==> src/rtl/apb_master_bridge_pkg.sv <==
// Shared definitions for the APB3 master bridge: default bus geometry,
// FSM state encoding and the select-width helper.
package apb_master_bridge_pkg;

   localparam int APB_ADDR_WIDTH   = 32;
   localparam int APB_DATA_WIDTH   = 32;
   localparam int APB_NUM_SLV      = 4;
   localparam int APB_SLV_ADDR_LSB = 12;
   localparam int APB_TIMEOUT_CYC  = 16;

   typedef enum logic [1:0] {
      IDLE   = 2'd0,
      SETUP  = 2'd1,
      ACCESS = 2'd2,
      RESP   = 2'd3
   } apb_mst_state_e;

   // Width of the slave index field; at least one bit even for a single completer.
   function automatic int sel_width(input int num_slv);
      return (num_slv > 1) ? $clog2(num_slv) : 1;
   endfunction

endpackage

==> src/rtl/apb_master_bridge_if.sv <==
// Request/response stream plus APB3 bus bundle for apb_master_bridge.
// master: the bridge side (accepts requests, drives the APB requester signals).
// slave : the environment side (request source, response sink and completers).
interface apb_master_bridge_if
   import apb_master_bridge_pkg::*;
#(
   parameter int ADDR_W  = APB_ADDR_WIDTH,
   parameter int DATA_W  = APB_DATA_WIDTH,
   parameter int NUM_SLV = APB_NUM_SLV
) ();

   logic                      req_valid;
   logic                      req_ready;
   logic                      req_write;
   logic [ADDR_W-1:0]         req_addr;
   logic [DATA_W-1:0]         req_wdata;
   logic                      rsp_valid;
   logic                      rsp_ready;
   logic [DATA_W-1:0]         rsp_rdata;
   logic                      rsp_err;
   logic [ADDR_W-1:0]         PADDR;
   logic [DATA_W-1:0]         PWDATA;
   logic                      PWRITE;
   logic [NUM_SLV-1:0]        PSEL;
   logic                      PENABLE;
   logic [NUM_SLV*DATA_W-1:0] PRDATA;
   logic [NUM_SLV-1:0]        PREADY;
   logic [NUM_SLV-1:0]        PSLVERR;

   modport master (
      input  req_valid, req_write, req_addr, req_wdata, rsp_ready,
      input  PRDATA, PREADY, PSLVERR,
      output req_ready, rsp_valid, rsp_rdata, rsp_err,
      output PADDR, PWDATA, PWRITE, PSEL, PENABLE
   );

   modport slave (
      output req_valid, req_write, req_addr, req_wdata, rsp_ready,
      output PRDATA, PREADY, PSLVERR,
      input  req_ready, rsp_valid, rsp_rdata, rsp_err,
      input  PADDR, PWDATA, PWRITE, PSEL, PENABLE
   );

endinterface

==> src/rtl/apb_master_bridge_addr_decoder.sv <==
// Combinational completer decode: slave-index field of the address -> index,
// one-hot select and out-of-range flag (index >= NUM_SLV).
module apb_addr_decoder
   import apb_master_bridge_pkg::*;
#(
   parameter int NUM_SLV = APB_NUM_SLV,
   parameter int SEL_W   = sel_width(APB_NUM_SLV)
) (
   input  logic [SEL_W-1:0]   field,
   output logic [SEL_W-1:0]   idx,
   output logic [NUM_SLV-1:0] sel,
   output logic               oor
);

   // Decode the index into a one-hot select; no select bit means out of range.
   always_comb begin
      idx = field;
      sel = {NUM_SLV{1'b0}};
      for (int i = 0; i < NUM_SLV; i++) begin
         sel[i] = (field == SEL_W'(i));
      end
      oor = ~|sel;
   end

endmodule

==> src/rtl/apb_master_bridge.sv <==
// APB3 requester bridge: one request in flight, IDLE/SETUP/ACCESS/RESP FSM,
// PREADY wait states, PSLVERR and address-decode errors reported on rsp_err.
// Optional build macro APB_TIMEOUT_EN bounds the ACCESS phase to TIMEOUT_CYC cycles.
module apb_master_bridge
   import apb_master_bridge_pkg::*;
#(
   parameter int ADDR_W       = APB_ADDR_WIDTH,
   parameter int DATA_W       = APB_DATA_WIDTH,
   parameter int NUM_SLV      = APB_NUM_SLV,
   parameter int SLV_ADDR_LSB = APB_SLV_ADDR_LSB,
   parameter int TIMEOUT_CYC  = APB_TIMEOUT_CYC
) (
   input logic                  apbClk,
   input logic                  rst,
   apb_master_bridge_if.master  bus
);

   localparam int SEL_W = sel_width(NUM_SLV);

   apb_mst_state_e      state_r,     state_s;
   logic [ADDR_W-1:0]   addr_r,      addr_s;
   logic [DATA_W-1:0]   wdata_r,     wdata_s;
   logic                write_r,     write_s;
   logic [SEL_W-1:0]    idx_r,       idx_s;
   logic [NUM_SLV-1:0]  psel_r,      psel_s;
   logic                penable_r,   penable_s;
   logic                req_ready_r, req_ready_s;
   logic                rsp_valid_r, rsp_valid_s;
   logic [DATA_W-1:0]   rsp_rdata_r, rsp_rdata_s;
   logic                rsp_err_r,   rsp_err_s;

   logic [SEL_W-1:0]    dec_idx_s;
   logic [NUM_SLV-1:0]  dec_sel_s;
   logic                dec_oor_s;
   logic                sel_ready_s;
   logic                sel_err_s;
   logic [DATA_W-1:0]   sel_rdata_s;

`ifdef APB_TIMEOUT_EN
   localparam int CNT_W = $clog2(TIMEOUT_CYC + 1);
   logic [CNT_W-1:0]    cnt_r, cnt_s;
`else
   // TIMEOUT_CYC only matters with the timeout built in; this keeps it referenced.
   if (TIMEOUT_CYC < 1) begin : g_timeout_cfg_unused
   end
`endif

   apb_addr_decoder #(
      .NUM_SLV (NUM_SLV),
      .SEL_W   (SEL_W)
   ) u_dec (
      .field (bus.req_addr[SLV_ADDR_LSB +: SEL_W]),
      .idx   (dec_idx_s),
      .sel   (dec_sel_s),
      .oor   (dec_oor_s)
   );

   // Pick PREADY/PSLVERR/PRDATA of the latched completer; all others are ignored.
   always_comb begin
      sel_ready_s = 1'b0;
      sel_err_s   = 1'b0;
      sel_rdata_s = {DATA_W{1'b0}};
      for (int i = 0; i < NUM_SLV; i++) begin
         sel_ready_s = (idx_r == SEL_W'(i)) ? bus.PREADY[i]  : sel_ready_s;
         sel_err_s   = (idx_r == SEL_W'(i)) ? bus.PSLVERR[i] : sel_err_s;
         sel_rdata_s = (idx_r == SEL_W'(i)) ? bus.PRDATA[i*DATA_W +: DATA_W] : sel_rdata_s;
      end
   end

   // Next-state and next-output logic; every register holds unless changed below.
   always_comb begin
      state_s     = state_r;
      addr_s      = addr_r;
      wdata_s     = wdata_r;
      write_s     = write_r;
      idx_s       = idx_r;
      psel_s      = psel_r;
      penable_s   = penable_r;
      req_ready_s = req_ready_r;
      rsp_valid_s = rsp_valid_r;
      rsp_rdata_s = rsp_rdata_r;
      rsp_err_s   = rsp_err_r;
`ifdef APB_TIMEOUT_EN
      cnt_s       = cnt_r;
`endif
      case (state_r)
         IDLE: begin
            if (bus.req_valid && req_ready_r) begin
               req_ready_s = 1'b0;
               if (dec_oor_s) begin
                  // Decode error: answer immediately, no APB activity at all.
                  state_s     = RESP;
                  rsp_valid_s = 1'b1;
                  rsp_err_s   = 1'b1;
                  rsp_rdata_s = {DATA_W{1'b0}};
               end else begin
                  state_s = SETUP;
                  addr_s  = bus.req_addr;
                  wdata_s = bus.req_wdata;
                  write_s = bus.req_write;
                  idx_s   = dec_idx_s;
                  psel_s  = dec_sel_s;
               end
            end else begin
               req_ready_s = 1'b1;
            end
         end
         SETUP: begin
            state_s   = ACCESS;
            penable_s = 1'b1;
`ifdef APB_TIMEOUT_EN
            cnt_s     = {CNT_W{1'b0}};
`endif
         end
         ACCESS: begin
            if (sel_ready_s) begin
               state_s     = RESP;
               psel_s      = {NUM_SLV{1'b0}};
               penable_s   = 1'b0;
               rsp_valid_s = 1'b1;
               rsp_err_s   = sel_err_s;
               rsp_rdata_s = write_r ? {DATA_W{1'b0}} : sel_rdata_s;
`ifdef APB_TIMEOUT_EN
            end else if (cnt_r == CNT_W'(TIMEOUT_CYC - 1)) begin
               // Last allowed ACCESS cycle passed without PREADY: abandon the transfer.
               state_s     = RESP;
               psel_s      = {NUM_SLV{1'b0}};
               penable_s   = 1'b0;
               rsp_valid_s = 1'b1;
               rsp_err_s   = 1'b1;
               rsp_rdata_s = {DATA_W{1'b0}};
            end else begin
               cnt_s = cnt_r + CNT_W'(1);
            end
`else
            end else begin
               state_s = ACCESS;
            end
`endif
         end
         RESP: begin
            if (bus.rsp_ready) begin
               state_s     = IDLE;
               rsp_valid_s = 1'b0;
               req_ready_s = 1'b1;
            end else begin
               state_s = RESP;
            end
         end
         default: begin
            state_s     = IDLE;
            psel_s      = {NUM_SLV{1'b0}};
            penable_s   = 1'b0;
            rsp_valid_s = 1'b0;
            req_ready_s = 1'b0;
         end
      endcase
   end

   // State and output registers; reset aborts any transfer without a response.
   always_ff @(posedge apbClk or negedge rst) begin
      if (!rst) begin
         state_r     <= IDLE;
         addr_r      <= {ADDR_W{1'b0}};
         wdata_r     <= {DATA_W{1'b0}};
         write_r     <= 1'b0;
         idx_r       <= {SEL_W{1'b0}};
         psel_r      <= {NUM_SLV{1'b0}};
         penable_r   <= 1'b0;
         req_ready_r <= 1'b0;
         rsp_valid_r <= 1'b0;
         rsp_rdata_r <= {DATA_W{1'b0}};
         rsp_err_r   <= 1'b0;
`ifdef APB_TIMEOUT_EN
         cnt_r       <= {CNT_W{1'b0}};
`endif
      end else begin
         state_r     <= state_s;
         addr_r      <= addr_s;
         wdata_r     <= wdata_s;
         write_r     <= write_s;
         idx_r       <= idx_s;
         psel_r      <= psel_s;
         penable_r   <= penable_s;
         req_ready_r <= req_ready_s;
         rsp_valid_r <= rsp_valid_s;
         rsp_rdata_r <= rsp_rdata_s;
         rsp_err_r   <= rsp_err_s;
`ifdef APB_TIMEOUT_EN
         cnt_r       <= cnt_s;
`endif
      end
   end

   assign bus.req_ready = req_ready_r;
   assign bus.rsp_valid = rsp_valid_r;
   assign bus.rsp_rdata = rsp_rdata_r;
   assign bus.rsp_err   = rsp_err_r;
   assign bus.PADDR     = addr_r;
   assign bus.PWDATA    = wdata_r;
   assign bus.PWRITE    = write_r;
   assign bus.PSEL      = psel_r;
   assign bus.PENABLE   = penable_r;

endmodule
==> src/flat_wrapper.sv <==
// flat-port wrapper written by rule: the top's interface ports become plain ports
module apb_master_bridge_flat import apb_master_bridge_pkg::*;
#(
   parameter int ADDR_W       = APB_ADDR_WIDTH,
   parameter int DATA_W       = APB_DATA_WIDTH,
   parameter int NUM_SLV      = APB_NUM_SLV,
   parameter int SLV_ADDR_LSB = APB_SLV_ADDR_LSB,
   parameter int TIMEOUT_CYC  = APB_TIMEOUT_CYC
)
  (apbClk, rst, bus_req_valid, bus_req_write, bus_req_addr, bus_req_wdata, bus_rsp_ready, bus_PRDATA, bus_PREADY, bus_PSLVERR, bus_req_ready, bus_rsp_valid, bus_rsp_rdata, bus_rsp_err, bus_PADDR, bus_PWDATA, bus_PWRITE, bus_PSEL, bus_PENABLE);
  apb_master_bridge_if #(.ADDR_W(ADDR_W), .DATA_W(DATA_W), .NUM_SLV(NUM_SLV)) bus_i ();
  input logic apbClk;
  input logic rst;
  input wire logic [$bits(bus_i.req_valid)-1:0] bus_req_valid;
  input wire logic [$bits(bus_i.req_write)-1:0] bus_req_write;
  input wire logic [$bits(bus_i.req_addr)-1:0] bus_req_addr;
  input wire logic [$bits(bus_i.req_wdata)-1:0] bus_req_wdata;
  input wire logic [$bits(bus_i.rsp_ready)-1:0] bus_rsp_ready;
  input wire logic [$bits(bus_i.PRDATA)-1:0] bus_PRDATA;
  input wire logic [$bits(bus_i.PREADY)-1:0] bus_PREADY;
  input wire logic [$bits(bus_i.PSLVERR)-1:0] bus_PSLVERR;
  output wire logic [$bits(bus_i.req_ready)-1:0] bus_req_ready;
  output wire logic [$bits(bus_i.rsp_valid)-1:0] bus_rsp_valid;
  output wire logic [$bits(bus_i.rsp_rdata)-1:0] bus_rsp_rdata;
  output wire logic [$bits(bus_i.rsp_err)-1:0] bus_rsp_err;
  output wire logic [$bits(bus_i.PADDR)-1:0] bus_PADDR;
  output wire logic [$bits(bus_i.PWDATA)-1:0] bus_PWDATA;
  output wire logic [$bits(bus_i.PWRITE)-1:0] bus_PWRITE;
  output wire logic [$bits(bus_i.PSEL)-1:0] bus_PSEL;
  output wire logic [$bits(bus_i.PENABLE)-1:0] bus_PENABLE;
  assign bus_i.req_valid = bus_req_valid;
  assign bus_i.req_write = bus_req_write;
  assign bus_i.req_addr = bus_req_addr;
  assign bus_i.req_wdata = bus_req_wdata;
  assign bus_i.rsp_ready = bus_rsp_ready;
  assign bus_i.PRDATA = bus_PRDATA;
  assign bus_i.PREADY = bus_PREADY;
  assign bus_i.PSLVERR = bus_PSLVERR;
  assign bus_req_ready = bus_i.req_ready;
  assign bus_rsp_valid = bus_i.rsp_valid;
  assign bus_rsp_rdata = bus_i.rsp_rdata;
  assign bus_rsp_err = bus_i.rsp_err;
  assign bus_PADDR = bus_i.PADDR;
  assign bus_PWDATA = bus_i.PWDATA;
  assign bus_PWRITE = bus_i.PWRITE;
  assign bus_PSEL = bus_i.PSEL;
  assign bus_PENABLE = bus_i.PENABLE;
  apb_master_bridge #(.ADDR_W(ADDR_W), .DATA_W(DATA_W), .NUM_SLV(NUM_SLV), .SLV_ADDR_LSB(SLV_ADDR_LSB), .TIMEOUT_CYC(TIMEOUT_CYC)) u_core (.apbClk(apbClk), .rst(rst), .bus(bus_i));
endmodule
==> config.mk <==
export PLATFORM = ihp-sg13g2
export DESIGN_NAME = apb_master_bridge_flat
export DESIGN_NICKNAME = d
export VERILOG_FILES = /design/src/rtl/apb_master_bridge_pkg.sv /design/src/rtl/apb_master_bridge_if.sv /design/src/rtl/apb_master_bridge_addr_decoder.sv /design/src/rtl/apb_master_bridge.sv /design/src/flat_wrapper.sv
export SDC_FILE = /design/constraint.sdc
export NUM_CORES = 1
export LEC_CHECK = 0
export BUFFER_PORTS_ARGS = -buffer_cell sg13g2_buf_2
export CAP_MARGIN = 20
export CORE_MARGIN = 20
export CORE_UTILIZATION = 48
export CTS_BUF_LIST = sg13g2_buf_4 sg13g2_buf_8
export CTS_CLUSTER_SIZE = 6
export DETAILED_ROUTE_END_ITERATION = 8
export PLACE_DENSITY = 0.84
export RECOVER_POWER = 25
export SLEW_MARGIN = 20
export SYNTH_ARGS = -nofsm -noshare
export SYNTH_HDL_FRONTEND = slang
export SYNTH_HIERARCHICAL = 1
export SYNTH_SLANG_ARGS = --single-unit
==> constraint.sdc <==
create_clock -name apbClk -period 1.4 [get_ports apbClk]
set_input_delay 0.14 -clock apbClk [delete_from_list [all_inputs] [get_ports apbClk]]
set_output_delay 0.14 -clock apbClk [all_outputs]
set_load 0.02 [all_outputs]
==> metrics.cfg <==
[finish]
final_area_mm2=0.0127
fill_cells=873
diodes=0
regArea_mm2=0.00534
final_cell_mix=buf_2, dfrbpq_1, mux2_1, buf_1, inv_1
area_growth_pct=34.7
post-route-util_pct=66.7
multi_input_area_mm2=0.00341
layout.cells.non_filler=744
final_common_cell=buf_2
layout-drive-gt1-share_pct=45.2
nets=948

[detailed_routing]
wl_metal2_um=11400
drt-initial-drc-count=139
routedWlPerCell_um=32.9
drt-total-wl_um=24500
vias_per_cell=5.61
wl_metal3_um=12800
vias=4171
drc=0
route.metal4.wl_um=296
ant_nets=0
dr.pass1.iters=4

[place]
pre_cts_ws_ns=-0.229
port_buffers=309
postPlaceCellArea_mm2=0.0123
dp_cells=724
hpwl_um=21300
gp_congestion=0.661

[timing]
fin_crit_ns=1.30
hold_viol=0
fin_skew_ns=0.00282
grt_setup_unrepaired=false
max_slew_margin_pct=88.9
maxSlewViolCount=0
worst_pin_slew_ns=0.279
setup_slack_ns=0.0969
fanout_violations=1
setup_viol=0
period_share_pct=93.1
fmaxAchievable_mhz=767

[floorplan]
die-area_mm2=0.0324
core-area_mm2=0.0190
nWellTaps=0
die_w_um=180
start_util_pct=49.5
rows=36
fp.dieH_um=180
io_pins=310

[min_path]
worstHoldStart=bus_req_write
worstHoldPathCells=3
hp-class=input port to flip-flop
hold_end=u_core/bus.PWRITE

[synthesis]
ys_warn_count=5
ys_types=26
syn-num-nets=587
yosysSeqAreaShare_pct=56.7
synth_area_mm2=0.00941
syn_avg_cell_area_um2=24.6
synth_seq_cells=109
syn_inst=382

[clock_tree]
clock_latency_ns=0.23
cts_tree=done
clock_sinks=109
clk_pin_slew_ns=0.03
cts_root_buf=buf_8
clockBufferDepth=2
cts-buffers-inserted=17
htreeDepth=4

[power]
pwr-share-comb_pct=36.7
p_int_mw=9.39
clkPwrFrac_pct=12.3
p_seq_share_pct=51.0
p_leak_nw=498
p_switching_mw=3.48
power_density_mw_per_mm2=1020
peakVddDrop_v=0.0147
switching_share_pct=27.0

[setup_path]
r2r-start=u_core/bus.req_ready
worstReg2RegEnd=u_core/bus.PADDR[2]
cpMostUsedCell=buf_1
critPathSlowestCell=buf_1
start_kind=flip-flop
cp-end-kind=flip-flop
r2r_cells=5
crit_arrival_ns=1.41
cp.required_ns=1.50
path_cells=nand3b_1, nor3_2, buf_1, buf_1, mux2_1
rrSetupSlack_ns=0.1
path_max_fanout=8
cpPeakStageDelay_ns=0.24
path_class=flip-flop to flip-flop

[status]
violations=max-fanout violations
outcome=finished with violations

[grt]
grtUsageTotal_pct=10.0
grt_max_degree=17
grt_antenna_before_repair=0
grt-ovfl-total=0
grt_pass1_wl_um=36200
grt_pass1_vias=4760

[job]
drv_cap=0

repair_timing:
action	in CTS	in global routing
setup endpoints to repair	9	0
setup buffers	1	0
gates resized for setup	1	0
hold buffers	0	0
flip-flops by register name, indices dropped and copies added, names as in the netlist:
signal                count
u_core/bus.rsp_rdata     32
u_core/idx_r              2
u_core/state_r            2
u_core/bus.PSEL           4
u_core/bus.req_ready      1
u_core/bus.rsp_valid      1
u_core/bus.PWDATA        32
u_core/bus.PENABLE        1
u_core/bus.PADDR         32
u_core/bus.PWRITE         1
u_core/bus.rsp_err        1
stage by stage:
stage	power, mW	TNS [ns]	hold WS [ns]
floorplan	9.67	0	0.236
global placement	11.1	0	0.287
detailed placement	11.3	-1.49	0.290
CTS	12.9	0	0.0624
global route	13.4	0	0.0653
finish	12.9	0	0.0829
cells by family (layout without fill, tap and decap cells):
family          count (synthesis)  count (layout)  share of synthesized area (%)
simple gates                   58              58                           4.94
buf+inv                        67             429                           6.96
mux                           101             101                           26.7
flops                         109             109                           56.7
other cells                     1               1                         0.0771
compound gates                 46              46                           4.59
layer usage:
metal | GRT usage [%] | part of all wire [%]
Metal2 | 21.8 | 47
Metal3 | 18.6 | 52
Metal4 | 0.0275 | 1.2
Metal5 | 0 | 0
cells in the mapped netlist (all sizes together):
cell    number  area [µm²]
a21o         1        12.7
a21oi        5        50.8
a22oi        3        32.5
and2         2        18.1
and3         1        12.7
buf         28         443
dfrbpq     109        5340
inv         39         212
mux2        67        1220
mux4        34        1300
nand2       39         287
nand2b       2        18.1
nand3        1        9.07
nand3b       1        12.7
nor2         5        36.3
nor2b        4        36.3
nor3         1        16.3
o21ai       37         336
or2          2        18.1
tielo        1        7.26
power by group through the flow:
stage	clock network, mW	logic (mW)	registers, mW
floorplan	0	2.50	7.17
global placement	0	4.59	6.55
detailed placement	0	4.71	6.60
CTS	1.62	4.73	6.57
global route	1.72	5.01	6.66
finish	1.59	4.73	6.56
worst max-delay path, delay by kind of cell, from the launching register on:
family        cells  cell delay [ns]
simple gates      2             0.35
mux               1             0.22
flops             1             0.21
buf+inv           2             0.40
worst max path at each step:
stage	startpoint	endpoint	slack, ns	cells past startpoint
final	u_core/bus.req_ready	u_core/bus.PADDR[2]	0.1	5
after detailed placement	u_core/bus.req_ready	u_core/bus.PADDR[13]	-0.23	8
after global placement	bus_req_valid	u_core/bus.PWDATA[3]	0.15	6
after global routing	u_core/bus.req_ready	u_core/bus.PADDR[2]	0.008	5
after CTS	u_core/bus.req_ready	u_core/bus.PADDR[2]	0.09	5
after floorplan	u_core/idx_r[1]	u_core/bus.rsp_err	0.35	5
final cells by class:
cell class / instances / area share, %
Timing Repair Buffer: 370 / 25.9
Tie cell: 1 / 0.0573
Multi-Input combinational cell: 205 / 26.9
Sequential cell: 109 / 42.1
Inverter: 39 / 1.68
Clock buffer: 17 / 3.16
Clock inverter: 3 / 0.129
No activity file was read; power rests on OpenSTA's default activity.
